==> config.mk <==
export PLATFORM = ihp-sg13g2
export DESIGN_NAME = booth_seq_ctrl
export DESIGN_NICKNAME = d
export VERILOG_FILES = /design/src/rtl/booth_pkg.sv /design/src/rtl/booth_iter_counter.sv /design/src/rtl/booth_seq_ctrl.sv
export SDC_FILE = /design/constraint.sdc
export NUM_CORES = 1
export LEC_CHECK = 0
export BUFFER_PORTS_ARGS = -buffer_cell sg13g2_buf_2
export CAP_MARGIN = 10
export CORE_AREA = 25 25 88 91
export CTS_BUF_LIST = sg13g2_buf_4
export CTS_CLUSTER_DIAMETER = 50
export CTS_CLUSTER_SIZE = 7
export DETAILED_ROUTE_END_ITERATION = 8
export DIE_AREA = 0 0 113 116
export SLEW_MARGIN = 15
export SYNTH_ARGS = -nofsm -noshare
export SYNTH_HDL_FRONTEND = slang
export SYNTH_SLANG_ARGS = --single-unit
==> constraint.sdc <==
create_clock -name clk -period 0.96 [get_ports clk]
set_input_delay 0.192 -clock clk [delete_from_list [all_inputs] [get_ports clk]]
set_output_delay 0.192 -clock clk [all_outputs]
set_load 0.01 [all_outputs]
==> src/rtl/booth_pkg.sv <==
// Shared types and constants for the radix-2 Booth multiplier control path.
// Holds the state encoding, the default widths and the Booth operation decode.
package booth_pkg;

    localparam int WIDTH_DEF = 16;
    localparam int CNT_W_DEF = $clog2(WIDTH_DEF) + 1;

    typedef logic [2:0] state_t;

    localparam state_t IDLE  = 3'd0;
    localparam state_t LOAD  = 3'd1;
    localparam state_t EVAL  = 3'd2;
    localparam state_t SHIFT = 3'd3;
    localparam state_t DONE  = 3'd4;

    localparam logic OP_ADD = 1'b0;
    localparam logic OP_SUB = 1'b1;

    typedef struct packed {
        logic ld_a;
        logic oper;
    } booth_op_t;

    // {q0,qm1}: 01 -> A+M, 10 -> A-M, 00/11 -> no accumulate (oper held at add)
    function automatic booth_op_t booth_decode(input logic q0, input logic qm1);
        booth_op_t op;
        op.ld_a = q0 ^ qm1;
        op.oper = OP_ADD;
        if (q0 && !qm1) begin
            op.oper = OP_SUB;
        end
        return op;
    endfunction

endpackage

==> src/rtl/booth_iter_counter.sv <==
// Iteration down-counter for the Booth sequencer: loads WIDTH, decrements
// once per shift, and flags the final iteration with a terminal-count compare.
module booth_iter_counter
    import booth_pkg::*;
#(
    parameter int WIDTH = WIDTH_DEF,
    parameter int CNT_W = CNT_W_DEF
) (
    input  logic             clk,
    input  logic             rst_n,
    input  logic             clr,
    input  logic             load,
    input  logic             dec,
    output logic [CNT_W-1:0] cnt,
    output logic             last
);

    localparam logic [CNT_W-1:0] LOAD_VAL = CNT_W'(WIDTH);
    localparam logic [CNT_W-1:0] ONE      = CNT_W'(1);

    // clr (abort) outranks load, load outranks dec; zero is a hard floor
    always_ff @(posedge clk or negedge rst_n) begin
        if (!rst_n) begin
            cnt <= '0;
        end else if (clr) begin
            cnt <= '0;
        end else if (load) begin
            cnt <= LOAD_VAL;
        end else if (dec && (cnt != '0)) begin
            cnt <= cnt - ONE;
        end
    end

    assign last = (cnt == ONE);

endmodule

==> src/rtl/booth_seq_ctrl.sv <==
// Control-path sequencer for a radix-2 Booth multiplier datapath: loads the
// operands, runs WIDTH evaluate/shift iterations and pulses done on completion.
//
// state | meaning
// IDLE  | waiting for start; all controls low
// LOAD  | load M and Q, clear A and Q-1, preset the iteration counter
// EVAL  | decode {q0,qm1}: add, subtract or hold A
// SHIFT | arithmetic right shift of {A,Q,Q-1}; count one iteration
// DONE  | one-cycle done pulse, product valid in {A,Q}
module booth_seq_ctrl
    import booth_pkg::*;
#(
    parameter int WIDTH = WIDTH_DEF,
    parameter int CNT_W = CNT_W_DEF
) (
    input  logic             clk,
    input  logic             rst_n,
    input  logic             start,
    input  logic             abort,
    input  logic             q0,
    input  logic             qm1,
    output logic             ldM,
    output logic             ldQ,
    output logic             clrA,
    output logic             clrFF,
    output logic             ldA,
    output logic             oper,
    output logic             sft,
    output logic             busy,
    output logic             done,
    output logic [CNT_W-1:0] cnt
);

    state_t    state;
    state_t    state_nx;
    logic      cnt_load;
    logic      cnt_dec;
    logic      cnt_clr;
    logic      cnt_last;
    booth_op_t eval_op;

    booth_iter_counter #(
        .WIDTH (WIDTH),
        .CNT_W (CNT_W)
    ) u_iter_counter (
        .clk   (clk),
        .rst_n (rst_n),
        .clr   (cnt_clr),
        .load  (cnt_load),
        .dec   (cnt_dec),
        .cnt   (cnt),
        .last  (cnt_last)
    );

    always_comb begin
        state_nx = state;
        cnt_load = 1'b0;
        cnt_dec  = 1'b0;
        cnt_clr  = 1'b0;
        case (state)
            IDLE: begin
                if (start && !abort) begin
                    state_nx = LOAD;
                end
            end
            LOAD: begin
                cnt_load = 1'b1;
                state_nx = EVAL;
            end
            EVAL: begin
                state_nx = SHIFT;
            end
            SHIFT: begin
                cnt_dec  = 1'b1;
                state_nx = cnt_last ? DONE : EVAL;
            end
            DONE: begin
                state_nx = IDLE;
            end
            default: begin
                state_nx = IDLE;
            end
        endcase
        // abort overrides every transition but leaves this cycle's outputs alone
        if (abort && (state != IDLE)) begin
            state_nx = IDLE;
            cnt_load = 1'b0;
            cnt_dec  = 1'b0;
            cnt_clr  = 1'b1;
        end
    end

    always_ff @(posedge clk or negedge rst_n) begin
        if (!rst_n) begin
            state <= IDLE;
        end else begin
            state <= state_nx;
        end
    end

    assign eval_op = booth_decode(q0, qm1);

    always_comb begin
        ldM   = 1'b0;
        ldQ   = 1'b0;
        clrA  = 1'b0;
        clrFF = 1'b0;
        ldA   = 1'b0;
        oper  = OP_ADD;
        sft   = 1'b0;
        busy  = 1'b0;
        done  = 1'b0;
        case (state)
            LOAD: begin
                ldM   = 1'b1;
                ldQ   = 1'b1;
                clrA  = 1'b1;
                clrFF = 1'b1;
                busy  = 1'b1;
            end
            EVAL: begin
                ldA  = eval_op.ld_a;
                oper = eval_op.oper;
                busy = 1'b1;
            end
            SHIFT: begin
                sft  = 1'b1;
                busy = 1'b1;
            end
            DONE: begin
                done = 1'b1;
            end
            default: begin
            end
        endcase
    end

    a_cnt_no_underflow: assert property (
        @(posedge clk) disable iff (!rst_n) (state == SHIFT) |-> (cnt != '0)
    );

endmodule

# ---- Word-level counts from Yosys, hierarchy flattened
# Index checks and enable logic that the tools add are counted.
dict set report word_totals {
  register_bits 8
  latchBits 0
  ram_bits 0
  rom_bits 0
  input_bits 6
  out_inout_bits 14
  memories 0
}
dict set report classes {
  n_addsub 1
  multipliers 0
  div 0
  magnitude_cmp 0
  eq_ne 6
  n_shift 0
  muxes 17
  n_bitwise 1
  reduce_logical 11
}
# cell n
set op_table {}
lappend op_table {{2-to-1 mux 5 bit} 3}
lappend op_table {{case mux 3 bit (4 select lines)} 1}
lappend op_table {{2-to-1 mux 1 bit} 10}
lappend op_table {{2-to-1 mux 3 bit} 3}
lappend op_table {{== test 3 x 2 -> 1 bit (second input constant)} 2}
lappend op_table {{nonzero test 3 bit} 2}
lappend op_table {{== test 5 x 1 -> 1 bit (second input constant)} 1}
lappend op_table {{nonzero test 5 bit} 1}
lappend op_table {{subtractor 5 x 1 -> 5 bit (second input constant)} 1}
lappend op_table {{logical AND 1 bit} 4}
lappend op_table {{== test 3 x 1 -> 1 bit (second input constant)} 1}
lappend op_table {{== test 3 bit (second input constant)} 1}
lappend op_table {{zero test 3 bit} 1}
lappend op_table {{!= test 3 bit (second input constant)} 1}
lappend op_table {{OR reduction 3 bit} 1}
lappend op_table {{zero test 1 bit} 2}
lappend op_table {{XOR 1 bit} 1}

# ---- Longest topological paths before layout
# Gate-level depths: netlist (run 1).
dict set report depth {
  ltp_word 7
  depth_mapped 4
}

# ---- Hierarchy
# A second synthesis (run 1) with hierarchy kept.
dict set report unflattened {
  hier_cells 58
  hier_area_um2 869.1
}
# module instances cells_each area_each_um2 seq_area_each_um2
set by_module_without_submodules {}
lappend by_module_without_submodules {booth_iter_counter 1 30 493.5 244.9}
lappend by_module_without_submodules {booth_seq_ctrl 1 28 375.6 147.0}

# ---- Worst setup path after synthesis (run 1)
# No wires, ideal clock.
dict set report synth_path {
  path_kind {reg2out}
  from {reg state[0]}
  to {out clrFF}
  t_arrival_ps 656
  required_ps 768
  setup_slack_ps 112
  path_stages_with_launch 4
  n_path_buf 1
  path_cell_list {dfrbpq_1 -> inv_1 -> nor3_1 -> buf_1}
}
dict set report synth_between {
  elab_chain_cells 2
}
# item line_no
set synth_lines {}
lappend synth_lines {{start, declared} booth_seq_ctrl.sv:34} ;# state_t state;
lappend synth_lines {{start signal, assigned} booth_seq_ctrl.sv:97} ;# state <= state_nx;
lappend synth_lines {{== test 3 x 1 -> 1 bit} -}
lappend synth_lines {{2-to-1 mux 1 bit} -}
lappend synth_lines {{end, declared} booth_seq_ctrl.sv:25} ;# output logic clrFF,
# No other way between the ends.

# ---- Final worst setup path (run 1)
dict set report layout_path {
  from {reg state[1]}
  to {out oper}
}
dict set report layout_between {
  elab_chain_cells 2
}
# item line_no
set layout_lines {}
lappend layout_lines {{== test 3 x 2 -> 1 bit} booth_seq_ctrl.sv:113} ;# case (state)
lappend layout_lines {{2-to-1 mux 1 bit} booth_seq_ctrl.sv:113}
lappend layout_lines {{end, declared} booth_seq_ctrl.sv:27} ;# output logic oper,
# No other way between the ends.

==> metrics.md, run 1 <==
| Metric | Value |
|---|---|
| Status | completed |
| Net switching power | 0.190 mW |
| Syn-to-layout area delta | 28.1% |
| Clock share of power | 20.6% |
| CTS tree | built |
| RD Place Congestion | 0.493 |
| Die W | 113 µm |
| Leak Pwr | 185 nW |
| H-Tree Depth | 1 |
| Worst slew margin | 94.7% |
| Final setup fails | 0 |
| Crit Path Class | flip-flop to primary output |
| Skew final | 0.000467 ns |
| Setup TNS | 0 ns |
| Syn_nets | 65 |
| Crit-path cells | buf_8, nand3_1, nor3_1, buf_2 |
| Num CTS Buffers | 3 |
| CTS Root Cell | buf_4 |
| Num ports | 20 |
| Overflow after GRT | 0 |
| Critical path capture point type | primary output |
| Max-fanout violation count | 0 |
| Yosys synthesis warning count | 1 |
| Most frequent cells in the layout | 19 x buf_2, 7 x buf_1 |
| Die area | 13100 µm² |
| Initial Utilization | 22.2% |
| Worst-Skew Late Latency | 0.16 ns |
| Cell variety after synth | 20 |
| CP peak stage delay | 0.19 ns |
| Compound-cell area share of the yosys netlist | 9.16% |
| Final Hold Fails | 0 |
| Global-route wire length before repair | 2900 µm |
| Final WL | 1980 µm |
| DR vias | 464 |
| Die height | 116 µm |
| Xor/xnor share of the synthesized area | 1.63% |
| Dpl ws | 0.116 ns |
| Cell Pwr Density | 783 nW/µm² |
| Core Util, Final | 28.5% |
| Final ANT Viol Nets | 0 |
| Max Root-Sink Buffers | 2 |
| Commonest non-fill, non-tap cell in the layout | buf_2 |
| DR vias/cell | 5.52 |
| Post-Syn Area | 891 µm² |
| Fmax | 1.06 GHz |
| Dpl cells | 76 |
| Core footprint | 4010 µm² |
| Tap cells | 0 |
| Worst EP arrival | 0.75 ns |
| Register area share after synthesis | 44.0% |
| Slew Limit Fails | 0 |
| Vias in the first global route | 439 |
| Drt first-iter violations | 18 |
| RSZ-0062 raised after global routing | yes |
| Worst setup SP type | flip-flop |
| Overall routing resource usage | 2.07% |
| Fraction of the mapped netlist area in simple logic gates | 33.4% |
| Pin count of the biggest net entering global routing | 9 |
| Period utilization | 98.1% |
| DRC Markers | 0 |
| Share of cells above drive strength 1 | 35.7% |
| CTS sink count | 8 |
| Tot Pwr | 0.894 mW |
| Largest family of logic cells by synthesized area | simple AND/OR/NAND/NOR gates |
| Path category of the worst min-delay check | input pin to flip-flop |
| Combinational cell fraction of total power | 20.4% |
| Final net count | 92 |
| Min Hold Slack | 0.204 ns |
| Fin cells | 84 |
| IO Port Bufs | 19 |
| Initial antenna violation count | 0 |
| Final WS setup | 0.0185 ns |
| Rows | 17 |
| Hpwl dp | 1620 µm |
| Max-cap violations | 0 |
| Yosys reg bits | 8 |
| CTS clock-pin slew for the worst setup and hold paths | 0.03 ns |
| Sequential power share | 59.0% |
| VDD IR max | 3.88 mV |
| Diodes inserted | 0 |
| First drt pass iteration count | 4 |
| DP Area | 1030 µm² |
| Mux contribution to synthesized area | 2.04% |
| Worst-Margin Slew | 0.133 ns |
| WL/cell | 23.5 µm |
| Cell at the slowest stage of the critical path | dfrbpq_2 |
| Clock period minus worst slack | 0.942 ns |
| Switching share of total power | 21.2% |
| Avg Inst Size Synth | 15.1 µm² |
| Crit path max fanout | 7 |
| Final instance area | 1140 µm² |
| Synthesized instance count | 59 |
| Cell Int Power | 0.704 mW |
| WP data required | 0.77 ns |
==> worst paths after layout <==
| kind | startpoint | to | slack (ns) | cells past startpoint |
|---|---|---|---|---|
| min in group asynchronous | rst_n | state[2] | 0.29 | 1 |
| max reg2reg | state[1] | u_iter_counter.cnt[2] | 0.06 | 5 |
| max | state[1] | oper | 0.02 | 4 |
| min | abort | state[0] | 0.20 | 2 |
| max in group asynchronous | rst_n | state[0] | 0.65 | 1 |
| min reg2reg | state[0] | state[0] | 0.30 | 1 |
==> cell families (layout without fill, tap and decap cells) <==
group	Yosys count	in the layout
buffers and inverters	11	36
muxes	1	1
and+or+nand+nor	29	29
DFF	8	8
AOI/OAI and AO/OA	9	9
xor gates and xnor gates	1	1
==> layout make-up <==
| class | instances | area (µm²) |
|---|---|---|
| fillers | 274 | 2870 |
| flip-flops and latches | 8 | 397 |
| repair buffers | 27 | 247 |
| multi-input cells | 40 | 419 |
| clock buffers | 3 | 43.5 |
| inverters | 6 | 34.5 |
==> per-layer routing <==
metal   GRT usage, %  wire (µm)
Metal2          5.34       1210
Metal3          3.16        756
Metal4             0         14
Metal5             0          0
==> critical path: cells and delay by family, from the launching register on <==
family	cells	cell delay (ns)
AND/OR/NAND/NOR	2	0.20
flip-flops	1	0.19
buffers and inverters	2	0.19
==> flip-flops by register name, summed over array words and instances, names as in the netlist <==
| name | cells |
|---|---|
| state | 3 |
| u_iter_counter.cnt | 5 |
==> synthesized netlist by cell type <==
| cell | count | share of area, % |
|---|---|---|
| a21oi_1 | 4 | 4.1 |
| and2_1 | 1 | 1.0 |
| buf_1 | 3 | 2.4 |
| buf_2 | 1 | 1.0 |
| buf_8 | 1 | 2.6 |
| dfrbpq_1 | 8 | 44 |
| inv_1 | 6 | 3.7 |
| mux2_1 | 1 | 2.0 |
| nand2_1 | 2 | 1.6 |
| nand3_1 | 3 | 3.1 |
| nand3b_1 | 4 | 5.7 |
| nor2_1 | 5 | 4.1 |
| nor2b_1 | 1 | 1.0 |
| nor3_1 | 4 | 4.1 |
| nor4_1 | 3 | 3.7 |
| o21ai_1 | 5 | 5.1 |
| or2_1 | 1 | 1.0 |
| or3_2 | 2 | 3.3 |
| or4_1 | 3 | 4.9 |
| xnor2_1 | 1 | 1.6 |
==> power by group through the flow <==
stage / clock network [mW] / logic (mW) / registers [mW]
3_5_place_dp: 0 / 0.171 / 0.530
6_report: 0.184 / 0.182 / 0.527
4_1_cts: 0.191 / 0.179 / 0.527
5_1_grt: 0.205 / 0.203 / 0.532
3_3_place_gp: 0 / 0.170 / 0.530
2_1_floorplan: 0 / 0.0988 / 0.529
==> what timing repair did <==
action,CTS,global route
pin swaps,1,3
endpoints found under the setup margin,7,8
setup buffers,0,5
resized for setup,5,2
hold buffers,0,0
Power figures use the tool's default switching activity.
==> inputs of run 2 (changes only) <==
--- a/config.mk
+++ b/config.mk
@@ -5,6 +5,7 @@
 export SDC_FILE = /design/constraint.sdc
 export NUM_CORES = 1
 export LEC_CHECK = 0
+export ABC_AREA = 1
 export BUFFER_PORTS_ARGS = -buffer_cell sg13g2_buf_2
 export CAP_MARGIN = 10
 export CORE_AREA = 25 25 88 91
==> run 2 against run 1 <==
Die area did not move; synthesized cell count rose by 19%; sequential power rose by 6.6%; utilization fell by 0.18 points; setup slack improved by 0.038 ns; combinational power rose by 37%; count of clock-buffer cells in the layout did not move; cell count rose by 8.3%; cell area fell by 0.64%; via count rose by 9.5%; flip-flop and latch count did not move; critical path type unchanged.
==> metrics.md, run 2 <==
| Metric | Value |
|---|---|
| Status | completed |
| Cell Int Power | 0.746 mW |
| Period utilization | 94.1% |
| Top post-synthesis cells by area | dfrbpq_1 43%, nand3_1 7.9%, nor2_2 5.9%, nor3_1 5.9%, nand2_1 5.5% |
| Post-Syn Area | 916 µm² |
| Share of cells above drive strength 1 | 41.8% |
| Cell at the slowest stage of the critical path | dfrbpq_2 |
| Skew final | 0.00200 ns |
| Global-route wire length before repair | 3200 µm |
| Overall routing resource usage | 2.24% |
| WP data required | 0.77 ns |
| Syn_nets | 76 |
| Overflow after GRT | 0 |
| Switching share of total power | 25.5% |
| Worst EP arrival | 0.71 ns |
| Die area | 13100 µm² |
| Syn-to-layout area delta | 23.8% |
| Tap cells | 0 |
| H-Tree Depth | 1 |
| Critical path capture point type | primary output |
| Clock share of power | 18.9% |
| Diodes inserted | 0 |
| Vias in the first global route | 493 |
| Top flop regs | u_iter_counter.cnt: 5 flops, state: 3 flops |
| DRC Markers | 0 |
| Worst-Margin Slew | 0.144 ns |
| Final net count | 99 |
| Fraction of the mapped netlist area in simple logic gates | 39.2% |
| # hold bufs at CTS | 0 |
| Top_reg_cell synth | dfrbpq_1 |
| Max-fanout violation count | 0 |
| Commonest cells post-synth | 9 x inv_1, 8 x dfrbpq_1, 8 x nand3_1, 7 x nand2_1, 6 x nor3_1 |
| Yosys synthesis warning count | 1 |
| Clock period minus worst slack | 0.904 ns |
| RSZ-0062 raised after global routing | no |
| Rows | 17 |
| VDD IR max | 2.45 mV |
| Max Root-Sink Buffers | 2 |
| Mux contribution to synthesized area | 0% |
| DR vias | 508 |
| IO Port Bufs | 19 |
| Compound-cell area share of the yosys netlist | 7.92% |
| Final WL | 2070 µm |
| Tot Pwr | 1.00 mW |
| Most frequent cells in the layout | 19 x buf_2, 9 x inv_1, 8 x nand3_1 |
| Final setup fails | 0 |
| Core footprint | 4010 µm² |
| WL/cell | 22.8 µm |
| Avg Inst Size Synth | 13.1 µm² |
| Crit path max fanout | 5 |
| CTS Root Cell | buf_4 |
| Register area share after synthesis | 42.8% |
| DR vias/cell | 5.58 |
| Worst-Skew Late Latency | 0.16 ns |
| Cell variety after synth | 16 |
| Final Hold Fails | 0 |
| Xor/xnor share of the synthesized area | 0% |
| CTS sink count | 8 |
| Num CTS Buffers | 3 |
| Largest family of logic cells by synthesized area | simple AND/OR/NAND/NOR gates |
| Top delay family on crit path | flip-flops |
| Initial Utilization | 22.9% |
| Setup TNS | 0 ns |
| Worst setup SP type | flip-flop |
| CP peak stage delay | 0.21 ns |
| Final ANT Viol Nets | 0 |
| Leak Pwr | 183 nW |
| Slew Limit Fails | 0 |
| WP buf/inv | 2 |
| Worst slew margin | 94.3% |
| Max-cap violations | 0 |
| Area leader, netlist | dfrbpq_1 |
| Pin count of the biggest net entering global routing | 9 |
| Die W | 113 µm |
| Cell Pwr Density | 883 nW/µm² |
| Most common cell in the netlist | inv_1 |
| Synth top area share | 42.8% |
| First drt pass iteration count | 4 |
| Net switching power | 0.255 mW |
| Reg2Reg Setup Slack | 0.09 ns |
| Yosys reg bits | 8 |
| Commonest non-fill, non-tap cell in the layout | buf_2 |
| Drt first-iter violations | 76 |
| Fmax | 1.11 GHz |
| Combinational cell fraction of total power | 24.9% |
| Initial antenna violation count | 0 |
| Num ports | 20 |
| Sequential power share | 56.2% |
| CTS tree | built |
| Most flops, register | u_iter_counter.cnt |
| RD Place Congestion | 0.535 |
| Crit Path Class | flip-flop to primary output |
| Synthesized instance count | 70 |
| Hpwl dp | 1770 µm |
| Path category of the worst min-delay check | input pin to flip-flop |
| Crit-path cells | inv_2, nand2_2, nor2_2, buf_2 |
| Die height | 116 µm |
| Max FFs per register | 5 |
| CTS clock-pin slew for the worst setup and hold paths | 0.04 ns |
run 2: power groups by stage:
stage                     sequential [mW]  combinational (mW)  clock [mW]
after global routing                0.571               0.277       0.207
after detailed placement            0.564               0.251           0
after global placement              0.566               0.244           0
final                               0.562               0.250       0.189
after CTS                           0.560               0.251       0.191
after floorplan                     0.562               0.154           0
run 2: what timing repair did:
item                       CTS  global route
setup endpoints to repair    0             6
hold endpoints to repair     0             0
gates resized for setup      0             4
setup buffers                0             2
run 2: cell families (layout without fill, tap and decap cells):
kind of cell	Yosys count	after routing
simple gates	39	39
buf+inv	15	36
flops	8	8
compound gates	8	8
run 2: per-layer routing:
metal,vias to the layer above,routed length (µm),global-route usage (%)
Metal2,230,1110,5.66
Metal3,4,950,3.50
Metal1,274,-,-
Metal5,-,0,0
Metal4,0,13,0
run 2: final timing paths:
| check | to | depth (start not counted) | startpoint |
|---|---|---|---|
| max | sft | 4 | state[2] |
| min | state[2] | 2 | abort |
| max reg2reg | u_iter_counter.cnt[0] | 5 | u_iter_counter.cnt[0] |
| min reg2reg | state[0] | 1 | state[2] |
| max in group asynchronous | u_iter_counter.cnt[0] | 1 | rst_n |
| min in group asynchronous | state[2] | 1 | rst_n |
run 2: cell type report:
class,instances,area [µm²]
Sequential cell,8,397
Clock buffer,3,43.5
Multi-Input combinational cell,47,435
Fill cell,284,2880
Timing Repair Buffer,21,187
Inverter,12,70.8
run 2: stage by stage:
stage          instance area [µm²]  hold WS, ns  setup slack, ns  utilization, %  instances
2_1_floorplan                  916        0.251            0.193               -         70
4_1_cts                       1110        0.184          0.00785            27.7         89
6_report                      1130        0.185           0.0562            28.3         91
3_3_place_gp                  1070        0.326            0.110            26.6         86
5_1_grt                       1130        0.190           0.0108            28.3         91
3_5_place_dp                  1070        0.328           0.0940            26.6         86
run 2: worst reg2reg max path, stage by stage, from the launching register on:
cell and delay [ns]:
dfrbpq_1 0.22, nor2_2 0.11, nand3_1 0.15, nand2_2 0.08, nand2_2 0.07, o21ai_1 0.11
==> inputs of run 3 (changes only) <==
--- a/config.mk
+++ b/config.mk
@@ -7,13 +7,16 @@
 export LEC_CHECK = 0
 export ABC_AREA = 1
 export BUFFER_PORTS_ARGS = -buffer_cell sg13g2_buf_2
-export CAP_MARGIN = 10
+export CAP_MARGIN = 20
+export CELL_PAD_IN_SITES_DETAIL_PLACEMENT = 0
+export CELL_PAD_IN_SITES_GLOBAL_PLACEMENT = 1
 export CORE_AREA = 25 25 88 91
 export CTS_BUF_LIST = sg13g2_buf_4
 export CTS_CLUSTER_DIAMETER = 50
 export CTS_CLUSTER_SIZE = 7
 export DETAILED_ROUTE_END_ITERATION = 8
 export DIE_AREA = 0 0 113 116
+export PLACE_DENSITY_LB_ADDON = 0.1
 export SLEW_MARGIN = 15
 export SYNTH_ARGS = -nofsm -noshare
 export SYNTH_HDL_FRONTEND = slang
==> run 3 against run 2 <==
Worst hold slack better by 0.0033 ns; count of clock-buffer cells in the layout stayed put; combinational power hardly changed; clock skew is 0.0012 ns higher; via count is 0.59% lower; routed wire length is 5.9% higher; cell area is 1.3% higher; non-clock buffer count is 2 higher; first-iteration DRC count is 70% lower; global-route usage is 0.31 points higher; critical endpoint unchanged; highest routed layer unchanged.
==> metrics.md, run 3 (synthesis results as in run 2) <==
| Metric | Value |
|---|---|
| Skew final | 0.00324 ns |
| Vias in the first global route | 550 |
| Top flop regs | u_iter_counter.cnt: 5 flops, state: 3 flops |
| # hold bufs at CTS | 0 |
| Drt first-iter violations | 23 |
| Num ports | 20 |
| Leak Pwr | 179 nW |
| Slew Limit Fails | 0 |
| Most flops, register | u_iter_counter.cnt |
| Path category of the worst min-delay check | input pin to flip-flop |
| Core Util, Final | 28.6% |
| H-Tree Depth | 1 |
| IO Port Bufs | 19 |
| Overflow after GRT | 0 |
| VDD IR max | 7.45 mV |
| Metal3 WL | 952 µm |
| Cell Pwr Density | 871 nW/µm² |
| Crit-path cells | inv_2, nand2_2, nor2_2, buf_2 |
| Die area | 13100 µm² |
| CTS Root Cell | buf_4 |
| Max-cap violations | 0 |
| DR vias/cell | 5.43 |
| DR vias | 505 |
| Global-route wire length before repair | 3500 µm |
| Share of cells above drive strength 1 | 40.9% |
| Period utilization | 92.0% |
| Worst EP arrival | 0.69 ns |
| Diodes inserted | 0 |
| DRC Markers | 0 |
| Max Root-Sink Buffers | 2 |
| Final Hold Fails | 0 |
| RSZ-0062 raised after global routing | no |
| Worst-Skew Late Latency | 0.17 ns |
| WL/cell | 23.6 µm |
| Critical path capture point type | primary output |
| Final ANT Viol Nets | 0 |
| WP buf/inv | 2 |
| Crit path max fanout | 4 |
| Commonest non-fill, non-tap cell in the layout | buf_2 |
| Metal4 WL | 10 µm |
| First drt pass iteration count | 4 |
| Fmax | 1.13 GHz |
| Tap cells | 0 |
| Most frequent cells in the layout | 19 x buf_2, 9 x inv_1, 8 x nand3_1 |
| Overall routing resource usage | 2.54% |
| Status | completed |
| Setup TNS | 0 ns |
| Core footprint | 4010 µm² |
| Worst slew margin | 94.2% |
| CTS clock-pin slew for the worst setup and hold paths | 0.04 ns |
| Worst setup SP type | flip-flop |
| Max-fanout violation count | 0 |
| Initial Utilization | 22.9% |
| Pin count of the biggest net entering global routing | 9 |
| Metal2 wire length | 1230 µm |
| Syn-to-layout area delta | 25.3% |
| Num CTS Buffers | 3 |
| Top delay family on crit path | flip-flops |
| CTS tree | built |
| Crit Path Class | flip-flop to primary output |
| CP peak stage delay | 0.20 ns |
| Final WL | 2200 µm |
| Cell at the slowest stage of the critical path | dfrbpq_2 |
| WP data required | 0.77 ns |
| Hpwl dp | 1810 µm |
| Final setup fails | 0 |
| Die height | 116 µm |
| DR top layer | Metal4 |
| Die W | 113 µm |
| CTS sink count | 8 |
| RD Place Congestion | 0.477 |
| Initial antenna violation count | 0 |
| Max FFs per register | 5 |
| Worst-Margin Slew | 0.145 ns |
| Rows | 17 |
| Final net count | 101 |
| Clock period minus worst slack | 0.884 ns |
-- run 3: cell count changes in the layout (fill, tap and decap cells not counted) --
cell	before	now
buf_1	2	4
-- run 3: timing repair --
item	4_1_cts	5_1_grt
setup buffers	0	2
gates resized for setup	0	4
endpoints found under the setup margin	0	10
-- run 3: area by class of cell --
type                       count  area, µm²
fill                         304       2860
inverter                      12       70.8
sequential                     8        397
multi-input combinational     47        435
timing repair buffer          23        201
clock buffer                   3       43.5
-- run 3: through the flow --
step	instance area (µm²)	instances	setup slack [ns]	power, mW	hold slack [ns]
after floorplan	916	70	0.193	0.716	0.251
after global placement	1080	88	0.0782	0.824	0.328
after detailed placement	1080	88	0.0867	0.813	0.328
after CTS	1120	91	0.0103	1.02	0.185
after global routing	1150	93	0.00432	1.07	0.193
final	1150	93	0.0765	1.00	0.188
-- run 3: power breakdown --
part | internal [mW] | switching [mW]
clock network | 0.114 | 0.0798
registers | 0.520 | 0.0381
logic | 0.113 | 0.136
total | 0.747 | 0.254
-- run 3: worst paths after layout --
path / startpoint / endpoint / slack, ns / depth (start not counted)
setup / recovery: state[2] / sft / 0.08 / 4
hold / removal: abort / state[1] / 0.19 / 2
setup reg to reg: u_iter_counter.cnt[0] / u_iter_counter.cnt[0] / 0.11 / 5
hold reg to reg: state[0] / state[0] / 0.30 / 1
max in group asynchronous: rst_n / u_iter_counter.cnt[1] / 0.65 / 1
min in group asynchronous: rst_n / state[0] / 0.29 / 1
-- run 3: routing by layer --
metal   global-route usage (%)  up-vias
Metal1                       -      277
Metal2                    6.47      224
Metal3                    3.95        4
Metal4                       0        0
Metal5                       0        -
